`src/rtl/foc_transform_seq.sv`:
```
// Per-PWM-period FOC sequencer: Park -> PI -> inverse Park, then commits alpha/beta.
// Define FOC_SEQ_LATENCY_EN to add the last_latency (trig-to-valid cycle count) output.
module foc_transform_seq #(
   parameter int D_WIDTH        = 32,
   parameter int TIMEOUT_CYCLES = 64
) (
   input  logic               clk,
   input  logic               rstb,
   input  logic               enable,
   input  logic               trig,
   output logic               park_start,
   input  logic               park_done,
   output logic               pi_start,
   input  logic               pi_done,
   output logic               ipark_start,
   input  logic               ipark_done,
   input  logic [D_WIDTH-1:0] alpha_in,
   input  logic [D_WIDTH-1:0] beta_in,
   output logic [D_WIDTH-1:0] alpha_out,
   output logic [D_WIDTH-1:0] beta_out,
   output logic               valid,
   output logic               busy,
   output logic               overrun,
   output logic               timeout_err,
`ifdef FOC_SEQ_LATENCY_EN
   output logic [15:0]        last_latency,
`endif
   input  logic               clr_err
);

   localparam int            CW  = $clog2(TIMEOUT_CYCLES + 1);
   localparam logic [CW-1:0] TMO = CW'(TIMEOUT_CYCLES);

   typedef enum logic [2:0] {S_IDLE, S_PARK, S_PI, S_IPARK, S_COMMIT} state_t;

   state_t        state, state_nx;
   logic [CW-1:0] cnt, cnt_nx;
   logic          stage_done;
   logic          accept, commit, ov_set, to_set;
   logic          park_start_nx, pi_start_nx, ipark_start_nx, busy_nx;

   always_ff @(posedge clk or negedge rstb) begin
      if (!rstb) begin
         state <= S_IDLE;
         cnt   <= '0;
      end else begin
         // NOTE: sequential state uses non-blocking assignments so every flop samples pre-edge values.
         state <= state_nx;
         cnt   <= cnt_nx;
      end
   end

   always_comb begin
      // NOTE: every output of this block gets a default first, so no path can infer a latch.
      state_nx       = state;
      cnt_nx         = '0;
      accept         = 1'b0;
      commit         = 1'b0;
      ov_set         = 1'b0;
      to_set         = 1'b0;
      park_start_nx  = 1'b0;
      pi_start_nx    = 1'b0;
      ipark_start_nx = 1'b0;
      stage_done     = 1'b0;

      case (state)
         S_PARK:  stage_done = park_done;
         S_PI:    stage_done = pi_done;
         S_IPARK: stage_done = ipark_done;
         default: stage_done = 1'b0;
      endcase

      case (state)
         S_IDLE: begin
            if (trig && enable) begin
               accept        = 1'b1;
               state_nx      = S_PARK;
               park_start_nx = 1'b1;
            end
         end
         S_PARK, S_PI, S_IPARK: begin
            ov_set = trig;
            cnt_nx = cnt + CW'(1);
            if (!enable) begin
               state_nx = S_IDLE;
               cnt_nx   = '0;
            // cnt==0 is the start-pulse cycle; done only counts from the cycle after it
            end else if (stage_done && cnt != '0) begin
               cnt_nx = '0;
               case (state)
                  S_PARK: begin
                     state_nx    = S_PI;
                     pi_start_nx = 1'b1;
                  end
                  S_PI: begin
                     state_nx       = S_IPARK;
                     ipark_start_nx = 1'b1;
                  end
                  default: begin
                     state_nx = S_COMMIT;
                     commit   = 1'b1;
                  end
               endcase
            end else if (cnt == TMO) begin
               state_nx = S_IDLE;
               to_set   = 1'b1;
               cnt_nx   = '0;
            end
         end
         S_COMMIT: begin
            // The valid cycle still counts as busy, so a trigger here is an overrun.
            ov_set   = trig;
            state_nx = S_IDLE;
         end
         default: state_nx = S_IDLE;
      endcase

      busy_nx = (state_nx == S_PARK) || (state_nx == S_PI) || (state_nx == S_IPARK);
   end

   always_ff @(posedge clk or negedge rstb) begin
      if (!rstb) begin
         park_start  <= 1'b0;
         pi_start    <= 1'b0;
         ipark_start <= 1'b0;
         valid       <= 1'b0;
         busy        <= 1'b0;
         overrun     <= 1'b0;
         timeout_err <= 1'b0;
         alpha_out   <= '0;
         beta_out    <= '0;
      end else begin
         park_start  <= park_start_nx;
         pi_start    <= pi_start_nx;
         ipark_start <= ipark_start_nx;
         valid       <= commit;
         busy        <= busy_nx;
         // A set on the same edge as clr_err wins.
         overrun     <= ov_set | (overrun & ~clr_err);
         timeout_err <= to_set | (timeout_err & ~clr_err);
         if (commit) begin
            alpha_out <= alpha_in;
            beta_out  <= beta_in;
         end
      end
   end

`ifdef FOC_SEQ_LATENCY_EN
   logic [15:0] lat_cnt;

   always_ff @(posedge clk or negedge rstb) begin
      if (!rstb) begin
         lat_cnt      <= '0;
         last_latency <= '0;
      end else begin
         if (accept) begin
            lat_cnt <= 16'd1;
         end else if (lat_cnt != 16'hFFFF) begin
            lat_cnt <= lat_cnt + 16'd1;
         end
         // The commit edge closes the valid cycle, hence one more than the running count.
         if (commit) begin
            last_latency <= (lat_cnt == 16'hFFFF) ? 16'hFFFF : lat_cnt + 16'd1;
         end
      end
   end
`endif

endmodule

```
`config.mk`:
```
export PLATFORM = ihp-sg13g2
export DESIGN_NAME = foc_transform_seq
export DESIGN_NICKNAME = d
export VERILOG_FILES = /design/src/rtl/foc_transform_seq.sv
export SDC_FILE = /design/constraint.sdc
export NUM_CORES = 1
export LEC_CHECK = 0
export ABC_AREA = 1
export BUFFER_PORTS_ARGS = -buffer_cell sg13g2_buf_2
export CORE_ASPECT_RATIO = 0.75
export CORE_MARGIN = 20
export CORE_UTILIZATION = 50
export DETAILED_ROUTE_END_ITERATION = 10
export PLACE_DENSITY = 0.82
export SETUP_SLACK_MARGIN = 0.2
export SLEW_MARGIN = 20
export SYNTH_ARGS = -nofsm -noshare
export SYNTH_HDL_FRONTEND = slang
export SYNTH_SLANG_ARGS = --single-unit
```
`constraint.sdc`:
```
create_clock -name clk -period 1.6 [get_ports clk]
set_input_delay 0.32 -clock clk [delete_from_list [all_inputs] [get_ports clk]]
set_output_delay 0.32 -clock clk [all_outputs]
set_load 0.01 [all_outputs]
```
# Word level (Yosys, flattened, before mapping)
# Cells that the tools add are included.
# word_totals
reg_bits	81
inputBits	72
output_inout_bits	71
elab_cells	64
# op_classes
n_addsub	1
eq_ne	8
mux	30
bitwise	5
n_reduce_logical	9
# op_table
cell	n
$mux W7	4
$mux W1	19
$eq A3 B2 Y1 const B	4
$mux W3	4
$pmux W3 S2	2
$add A7 B1 Y7 const B	1
$eq A7 B7 Y1 const B	1
$reduce_bool A7 Y1	1
$eq A3 B1 Y1 const B	2
$reduce_or A4 Y1	1
$eq A3 B3 Y1 const B	1
$logic_not A3 Y1	1
$pmux W1 S3	1
$reduce_or A3 Y1	1
$and A1 B1 Y1	2
$logic_and A1 B1 Y1	2
$logic_or A1 B1 Y1	2
$or A1 B1 Y1	2
$reduce_or A2 Y1	1
$not A1 Y1	1

# Depth between registers and ports, before layout
# Gate-level depths: netlist (run 1).
# depth
ltp_word	9
ltp_mapped	12
ltp_nobuf	10

# Worst setup path before layout (run 1)
# OpenSTA, ideal clock, no wires.
# synth_path
path_kind	input port to flip-flop
from	input ipark_done
to	register beta_out[14]
setup_time_ns	0.119
arrival_time_ns	1.013
required_time_ns	1.481
setup_slack_ns	0.467
cell_stages	11
n_path_buf	2
path_cell_list	nand2_1 nand2_1 nand2_1 nand2_1 nand4_1 nand2_2 nand2_2 buf_8 buf_8 nand2_1 nand2_1
# synth_between
elab_chain_len	5
# synth_rtl
element	line	source
start, declared	16	input logic ipark_done,
$pmux W1 S3	66	case (state)
$logic_and A1 B1 Y1	88	end else if (stage_done && cnt != '0) begin
$mux W1	88	
$mux W1	84	if (!enable) begin
$mux W1	73	case (state)
end signal, assigned	143	beta_out <= beta_in;
end, declared	20	output logic [D_WIDTH-1:0] beta_out,
# No other way between the ends.
# A chain may end at the register's enable or synchronous reset.

# Worst setup path in the final report (run 1)
# layout_path
from	register state[1]
to	register alpha_out[22]
# layout_between
elab_chain_len	6
word_cells_on_any_way	11
cone_classes	eq/ne (3); mux (5); reduce/logical (3)
# layout_rtl
element	line	source
start, declared	36	state_t state, state_nx;
start signal, assigned	48	state <= state_nx;
$eq A3 B2 Y1, or another cell as far along	66, 73	
$pmux W1 S3 or $reduce_or A2 Y1 (tied branches)	-	
$logic_and A1 B1 Y1 or $mux W1 (tied branches)	88, 90	
$mux W1	88	
$mux W1	84	
$mux W1 (*)	73	
end signal, assigned	142	alpha_out <= alpha_in;
end, declared	19	output logic [D_WIDTH-1:0] alpha_out,
# Mark *: on every way between the ends. The rest lies on a longest branch, timed or not.

==> results.cfg, run 1 <==
[outcome]
status = finished, violations left
violations = max-fanout violations

[critical_path]
critical_path_depth = 9
crit_start = state[1]$_DFF_PN0_
cp_top_family = simple AND/OR/NAND/NOR gates
reg2reg_to = alpha_out[22]$_DFFE_PN0P_
setup.worst_path.class = reg -> reg
cp.arrival_ns = 1.50
r2r_cells = 9
path_cells = nor2b_2 -> nand2_1 -> nand2_2 -> nand4_1 -> nand2_2 -> buf_1 -> buf_2 -> nand3_1 -> nand2_1
cp_num_buf_inv = 2
reg2reg_slack_ns = 0.30
crit_fanout = 8
critPathSlowestCell = dfrbpq_2
worstSetupEndpoint = alpha_out[22]$_DFFE_PN0P_
cp_slowest_stage_delay_ns = 0.21
worstSetupEndpointType = flip-flop
critPathRequiredTime_ns = 1.81
r2r_start = state[1]$_DFF_PN0_
cp-start-kind = flip-flop

[cells_and_area]
layout.nets = 641
drive_gt1_frac = 0.360
final_common_cell = buf_2
area_growth_pct = 30.6
antenna_cells = 0
final_cell_mix = 154 x buf_2, 142 x nand2_1, 77 x dfrbpq_1

[global_route]
grt_max_degree = 17
groute.usage.overall = 0.0799
grt_pass1_vias = 3240
grt_pass1_wl_mm = 21.1
grt_antenna_before_repair = 0
overflow = 0

[synthesis]
syn_inst = 370
ys_types = 19
synth_area_leaders = dfrbpq_1 62%, nand2_1 17%, nand3_1 9.5%, buf_8 2.6%, nand2_2 1.9%
syn_area_per_cell_um2 = 17.2
synth.top_cell.area_share = 0.615
ys_ff_latch = 80
yosysTopAreaCell = dfrbpq_1
yosys_warnings = 1
netlist_area_um2 = 6370
synth_nets = 442
yosysSeqAreaShare = 0.615

[routing]
wire_per_inst_um = 24.8
highest_layer = Metal4
wl_metal2_mm = 7.39
firstDrtPassIters = 4
route.metal4.wl_um = 125
via_count = 3030
drtIter0Drc = 157
via_per_inst = 5.34
wl_metal3_mm = 6.54
routed_wl_mm = 14.1
drc_errors = 0
ant_nets = 0

[sta]
report.final.setup_viol = 0
drv_slew = 0
finalCritPeriodShare = 0.810
fmax_mhz = 771
period_minus_slack_ns = 1.30
fin_ws_ns = 0.303
worst_pin_slew_ns = 0.225
drv_fanout = 1
rsz0062_at_grt = true
finalClockSkew_ns = 0.00212
hold_viol = 0
max_slew_margin = 0.910
tns_ns = 0

[power]
total_leakage_power_uw = 0.299
powerDensity_nw_per_um2 = 552
vdd_drop_max_mv = 15.2

[floorplanning]
rows = 25
core_area_um2 = 12300
fp.dieW_um = 170
initial_utilization = 0.518
fp.dieH_um = 138
tapCellCount = 0
num_io_pins = 143
die-area_um2 = 23500

[clock_network]
numClockSinks = 80
worst_skew_pair.late_latency_ns = 0.33
cts_root_buf = buf_4
cts_max_level = 4
cts.clk_slew.worst_paths_ns = 0.03
numCtsBuffers = 17
clk_path_buf_depth = 2
cts_tree = done

[flow_run]
cap_violations = 0

[placement]
io_buffers = 142
dpl.hpwl_mm = 11.3
gp_congestion = 0.550
place_ws_ns = 0.104

[worst_hold_path]
hold_path_class = in -> reg
[cells in the mapped netlist]
master,count
nand2_1,145
dfrbpq_1,80
nand3_1,67
inv_1,14
nor2_1,13
nand2_2,11
buf_1,7
buf_8,7
buf_4,6
nor3_1,6
nor2b_1,3
o21ai_1,3
nand4_1,2
a21oi_1,1
buf_2,1
inv_2,1
nor2_2,1
nor3_2,1
xnor2_1,1
[routing by layer]
metal	vias up	global-route usage
Metal1	1640	-
Metal2	1353	0.186
Metal3	37	0.139
Metal4	0	0
Metal5	-	0
[sequential cells by signal (all words and copies together), names as in the netlist]
signal,cells
overrun,1
alpha_out,32
ipark_start,1
park_start,1
beta_out,32
pi_start,1
timeout_err,1
state,3
busy,1
cnt,7
[tightest hold or removal path, delay by kind of cell]
family | cells | cell delay (ns)
AND/OR/NAND/NOR | 2 | 0.08
buffers and inverters | 1 | 0.06
[worst min path at each step]
stage | slack [ns] | cells past startpoint | from | end
after detailed placement | 0.26 | 1 | cnt[0]$_DFF_PN0_ | cnt[0]$_DFF_PN0_
after global placement | 0.26 | 1 | cnt[0]$_DFF_PN0_ | cnt[0]$_DFF_PN0_
after global routing | 0.13 | 3 | beta_in[10] | beta_out[10]$_DFFE_PN0P_
final | 0.16 | 3 | beta_in[29] | beta_out[29]$_DFFE_PN0P_
after CTS | 0.15 | 3 | alpha_in[18] | alpha_out[18]$_DFFE_PN0P_
after floorplan | 0.24 | 1 | cnt[0]$_DFF_PN0_ | cnt[0]$_DFF_PN0_
[cell type report]
cell class	instances	area, µm²
fill	618	3970
sequential	80	3920
clock buffer	17	392
timing repair buffer	201	1850
multi-input combinational	254	2070
inverter	15	85.3
[per-stage QoR]
stage          instances  total power, µW   util  cell area [µm²]  hold WS (ns)
3_5_place_dp         536             3380  0.627             7710         0.257
5_1_grt              567             4740  0.677             8320         0.134
3_3_place_gp         536             3370  0.627             7710         0.259
6_report             567             4590  0.677             8320         0.160
2_1_floorplan        370             3120      -             6370         0.244
4_1_cts              555             4620  0.662             8140         0.147
[logic make-up (layout without fill, tap and decap cells)]
family | count (synthesis) | after routing | share of synthesized area
buffers and inverters | 36 | 233 | 0.0621
xor gates and xnor gates | 1 | 1 | 0.00228
AOI/OAI and AO/OA | 4 | 4 | 0.00570
and+or+nand+nor | 249 | 249 | 0.315
DFF | 80 | 80 | 0.615
[report_power, final]
group / total, µW / switching, µW / internal, µW
logic: 392 / 203 / 189
registers: 2970 / 59.9 / 2910
clock network: 1230 / 483 / 752
total: 4590 / 746 / 3850
[repair_timing]
action / in CTS / in global routing
endpoints found under the setup margin: 50 / 71
pin swaps: 2 / 4
setup buffers: 2 / 12
hold buffers: 0 / 0
gates resized for setup: 4 / 19
gates cloned: 0 / 0
Note: power is estimated with default switching activity, not from simulation.
==> run 2, diff against run 1 <==
==> constraint.sdc (replaced) <==
create_clock -name clk -period 1.2 [get_ports clk]
set_input_delay 0.24 -clock clk [delete_from_list [all_inputs] [get_ports clk]]
set_output_delay 0.24 -clock clk [all_outputs]
set_load 0.01 [all_outputs]
==> results.cfg, run 2 (same netlist as run 1, synthesis figures left out) <==
[sta]
finalCritPeriodShare = 1.03
drv_slew = 0
drv_fanout = 1
finalClockSkew_ns = 0.00503
fin_ws_ns = -0.0353
period_minus_slack_ns = 1.24
report.final.setup_viol = 50
max_slew_margin = 0.909
hold_slack_ns = 0.0787
worst_pin_slew_ns = 0.227
fmax_mhz = 810
tns_ns = -0.441
hold_viol = 0
rsz0062_at_grt = true

[global_route]
grt_pass1_vias = 3378
grt_pass1_wl_mm = 22.6
overflow = 0
groute.usage.overall = 0.0860
grt_max_degree = 17
grt_antenna_before_repair = 0

[cells_and_area]
final_common_cell = buf_2
final_cell_area_um2 = 9360
antenna_cells = 0
area_growth_pct = 46.9
final_cell_mix = 157 x buf_2, 107 x nand2_2, 74 x dfrbpq_1
num-fill-cells = 480
top_regs = alpha_out x32, beta_out x32, cnt x7
layout.nets = 660
drive_gt1_frac = 0.541

[power]
swShare = 0.173
powerDensity_nw_per_um2 = 687
p_sw_uw = 1110
total_leakage_power_uw = 0.273
p_int_uw = 5320
comb_power_share = 0.094
seqPwrFrac = 0.619
clockPowerShare = 0.287
vdd_drop_max_mv = 7.92

[floorplanning]
core_area_um2 = 12300
die-area_um2 = 23500
fp.dieW_um = 170
tapCellCount = 0
num_io_pins = 143
initial_utilization = 0.518
fp.dieH_um = 138
rows = 25

[routing]
ant_nets = 0
routed_wl_mm = 16.1
drc_errors = 0
via_count = 3281
drtIter0Drc = 191
wire_per_inst_um = 26.8
via_per_inst = 5.46
firstDrtPassIters = 4

[critical_path]
critPathRequiredTime_ns = 1.41
setup.worst_path.class = reg -> reg
cp-start-kind = flip-flop
crit_start = state[0]$_DFF_PN0_
cp.arrival_ns = 1.45
crit_fanout = 8
r2r_start = state[0]$_DFF_PN0_
worstSetupEndpointType = flip-flop

[placement]
io_buffers = 142
placed_area_um2 = 7910
gp_congestion = 0.571
place_ws_ns = -0.0640
dpl.hpwl_mm = 11.9

[clock_network]
cts.clk_slew.worst_paths_ns = 0.04
cts_root_buf = buf_4
numClockSinks = 80
numCtsBuffers = 17
worst_skew_pair.late_latency_ns = 0.33
cts_tree = done
postCtsHoldBufs = 0
cts_max_level = 4
clk_path_buf_depth = 2

[outcome]
status = finished, violations left
violations = max-fanout violations, negative setup slack

[worst_hold_path]
hp-start = beta_in[17]
hold_path_class = in -> reg

[flow_run]
cap_violations = 0
## run 2: changes by cell type in the layout (fill, tap and decap cells not counted), sizes merged
| cell | change |
|---|---|
| buf | +34 |
## run 2: power by group through the flow
stage,logic (µW),clock network [µW],registers (µW)
after global placement,520,0,3990
after CTS,568,1870,3960
after global routing,658,1980,3990
after floorplan,137,0,4020
final,606,1850,3980
after detailed placement,537,0,3990
## run 2: layout make-up
type                       instances  area (µm²)  share of cell area
sequential                        80        3930               0.420
multi-input combinational        254        2440               0.261
timing repair buffer             220        2390               0.255
clock buffer                      32         501              0.0535
inverter                          15        98.0              0.0105
## run 2: worst paths after layout
path | to | slack [ns] | cells after the start
min | beta_out[17]$_DFFE_PN0P_ | 0.08 | 3
max | alpha_out[7]$_DFFE_PN0P_ | -0.04 | 10
max in group asynchronous | alpha_out[7]$_DFFE_PN0P_ | 0.67 | 3
min reg2reg | alpha_out[26]$_DFFE_PN0P_ | 0.29 | 2
max reg2reg | alpha_out[7]$_DFFE_PN0P_ | -0.04 | 10
min in group asynchronous | beta_out[30]$_DFFE_PN0P_ | 0.24 | 2
## run 2: stage by stage
stage / util / total power [µW] / std cells
final: 0.761 / 6430 / 601
after global routing: 0.761 / 6620 / 601
after CTS: 0.729 / 6400 / 597
after detailed placement: 0.643 / 4520 / 548
after global placement: 0.643 / 4510 / 548
after floorplan: - / 4160 / 370
## run 2: timing repair
item                                    in CTS  in global routing
hold endpoints to repair                     0                  0
resized for setup                           74                 76
pin swaps                                    6                  7
setup buffers                               17                  4
endpoints found under the setup margin      73                 78
## run 2: per-layer routing
layer   vias to the layer above  GRT usage  routed length (µm)
Metal2                     1483      0.196                8170
Metal1                     1706          -                   -
Metal4                       10          0                 321
Metal5                        -          0                  80
Metal3                       82      0.152                7530
## run 2: worst max-delay path, stage by stage (launching register included)
cell,delay (ns)
dfrbpq_2,0.21
inv_4,0.04
nor2_2,0.06
nand3_1,0.09
nand2_2,0.05
nand4_1,0.15
nand2_2,0.10
buf_4,0.14
buf_2,0.12
nand3_1,0.11
nand2_2,0.05
==> run 3, diff against run 2 <==
--- a/config.mk
+++ b/config.mk
@@ -10,6 +10,7 @@
 export CORE_ASPECT_RATIO = 0.75
 export CORE_MARGIN = 20
 export CORE_UTILIZATION = 50
+export CTS_BUF_LIST = sg13g2_buf_8
 export DETAILED_ROUTE_END_ITERATION = 10
 export PLACE_DENSITY = 0.82
 export SETUP_SLACK_MARGIN = 0.2
==> results.cfg, run 3 (same netlist as run 1, synthesis figures left out) <==
[outcome]
status = finished, violations left
violations = max-fanout violations, negative setup slack

[cells_and_area]
layout.nets = 662
final_common_cell = buf_2
antenna_cells = 0
final_cell_mix = 158 x buf_2, 95 x nand2_2, 73 x dfrbpq_1
top_regs = alpha_out x32, beta_out x32, cnt x7
area_growth_pct = 49.2
finalNonFillerCells = 603
drive_gt1_frac = 0.541

[routing]
wire_per_inst_um = 26.9
routed_wl_mm = 16.2
drc_errors = 0
firstDrtPassIters = 4
via_per_inst = 5.32
drtIter0Drc = 201
ant_nets = 0
via_count = 3209

[sta]
finalCritPeriodShare = 1.04
period_minus_slack_ns = 1.25
report.final.setup_viol = 20
worst_pin_slew_ns = 0.239
finalClockSkew_ns = 0.00581
tns_ns = -0.290
hold_viol = 0
rsz0062_at_grt = true
fmax_mhz = 800
drv_slew = 0
fin_ws_ns = -0.0506
max_slew_margin = 0.905
drv_fanout = 1

[clock_network]
cts_tree = done
cts.clk_slew.worst_paths_ns = 0.03
numClockSinks = 80
postCtsHoldBufs = 0
cts_root_buf = buf_8
numCtsBuffers = 17
cts_max_level = 4
worst_skew_pair.late_latency_ns = 0.23
clk_path_buf_depth = 2

[global_route]
overflow = 0
groute.usage.overall = 0.0859
grt_pass1_vias = 3379
grt_antenna_before_repair = 0
grt_pass1_wl_mm = 22.6
grt_max_degree = 17

[critical_path]
worstSetupEndpointType = flip-flop
critPathMostFrequentCell = nand2_2
cp.arrival_ns = 1.36
critPathRequiredTime_ns = 1.31
cp-start-kind = flip-flop
path_cells = inv_4 -> nor2_2 -> nand3_1 -> nand2_2 -> nand4_1 -> nand2_2 -> nand2_2 -> buf_8 -> buf_2 -> nand2_1 -> nand2_1
setup.worst_path.class = reg -> reg
critPathSlowestCell = dfrbpq_2
crit_fanout = 7
r2r_cells = 11
cp_slowest_stage_delay_ns = 0.21

[floorplanning]
fp.dieH_um = 138
die-area_um2 = 23500
rows = 25
core_area_um2 = 12300
num_io_pins = 143
tapCellCount = 0
initial_utilization = 0.518
fp.dieW_um = 170

[power]
powerDensity_nw_per_um2 = 672
vdd_drop_max_mv = 5.79
total_leakage_power_uw = 0.268

[placement]
io_buffers = 142
dpl.hpwl_mm = 11.9
post-place-cells = 548
gp_congestion = 0.571

[flow_run]
cap_violations = 0

[worst_hold_path]
hold_path_class = in -> reg
whs_path_depth = 3
run 3: cell count changes in the layout (fill, tap and decap cells not counted), sizes merged:
cell / change
buf: -13
inv: +15
run 3: critical path, delay by kind of cell (launching register included):
kind,cells,cell delay (ns)
and+or+nand+nor,8,0.66
buffers and inverters,3,0.26
DFF,1,0.21
run 3: layout make-up:
| class | instances | area (µm²) |
|---|---|---|
| Sequential cell | 80 | 3930 |
| Fill cell | 480 | 2790 |
| Timing Repair Buffer | 222 | 2560 |
| Multi-Input combinational cell | 254 | 2430 |
| Clock buffer | 17 | 401 |
| Inverter | 15 | 99.8 |
| Clock inverter | 15 | 81.6 |
run 3: path summary, 6_finish.rpt:
| path | endpoint | startpoint | slack, ns |
|---|---|---|---|
| max | alpha_out[5]$_DFFE_PN0P_ | state[0]$_DFF_PN0_ | -0.05 |
| min | beta_out[17]$_DFFE_PN0P_ | beta_in[17] | 0.18 |
| max reg2reg | alpha_out[5]$_DFFE_PN0P_ | state[0]$_DFF_PN0_ | -0.05 |
| min reg2reg | beta_out[17]$_DFFE_PN0P_ | beta_out[17]$_DFFE_PN0P_ | 0.28 |
| max in group asynchronous | beta_out[11]$_DFFE_PN0P_ | rstb | 0.55 |
| min in group asynchronous | alpha_out[14]$_DFFE_PN0P_ | rstb | 0.35 |
run 3: through the flow:
| stage | area, µm² | total power, µW | setup WS [ns] | hold slack [ns] | utilization |
|---|---|---|---|---|---|
| 4_1_cts | 8930 | 6340 | 0.0301 | 0.173 | 0.726 |
| 6_report | 9510 | 6380 | -0.0506 | 0.184 | 0.773 |
| 2_1_floorplan | 6420 | 4160 | 0.172 | 0.244 | - |
| 3_5_place_dp | 7910 | 4520 | -0.0640 | 0.279 | 0.643 |
| 3_3_place_gp | 7910 | 4510 | -0.00233 | 0.275 | 0.643 |
| 5_1_grt | 9510 | 6560 | -0.115 | 0.171 | 0.773 |
run 3: timing repair:
item	4_1_cts	5_1_grt
endpoints found under the setup margin	73	78
pin swaps	5	17
gates resized for setup	74	85
setup buffers	16	7
run 3: report_power, final:
group          switching [µW]  internal, µW
sequential                103          3880
combinational             308           303
clock                     724          1070
total                    1130          5250
run 3: per-layer routing:
layer | share of wire | vias up | track usage | wire length (µm)
Metal5 | 0 | - | 0 | 0
Metal4 | 0.013 | 0 | 0 | 218
Metal3 | 0.47 | 42 | 0.152 | 7620
Metal2 | 0.52 | 1461 | 0.196 | 8400
Metal1 | - | 1706 | - | -
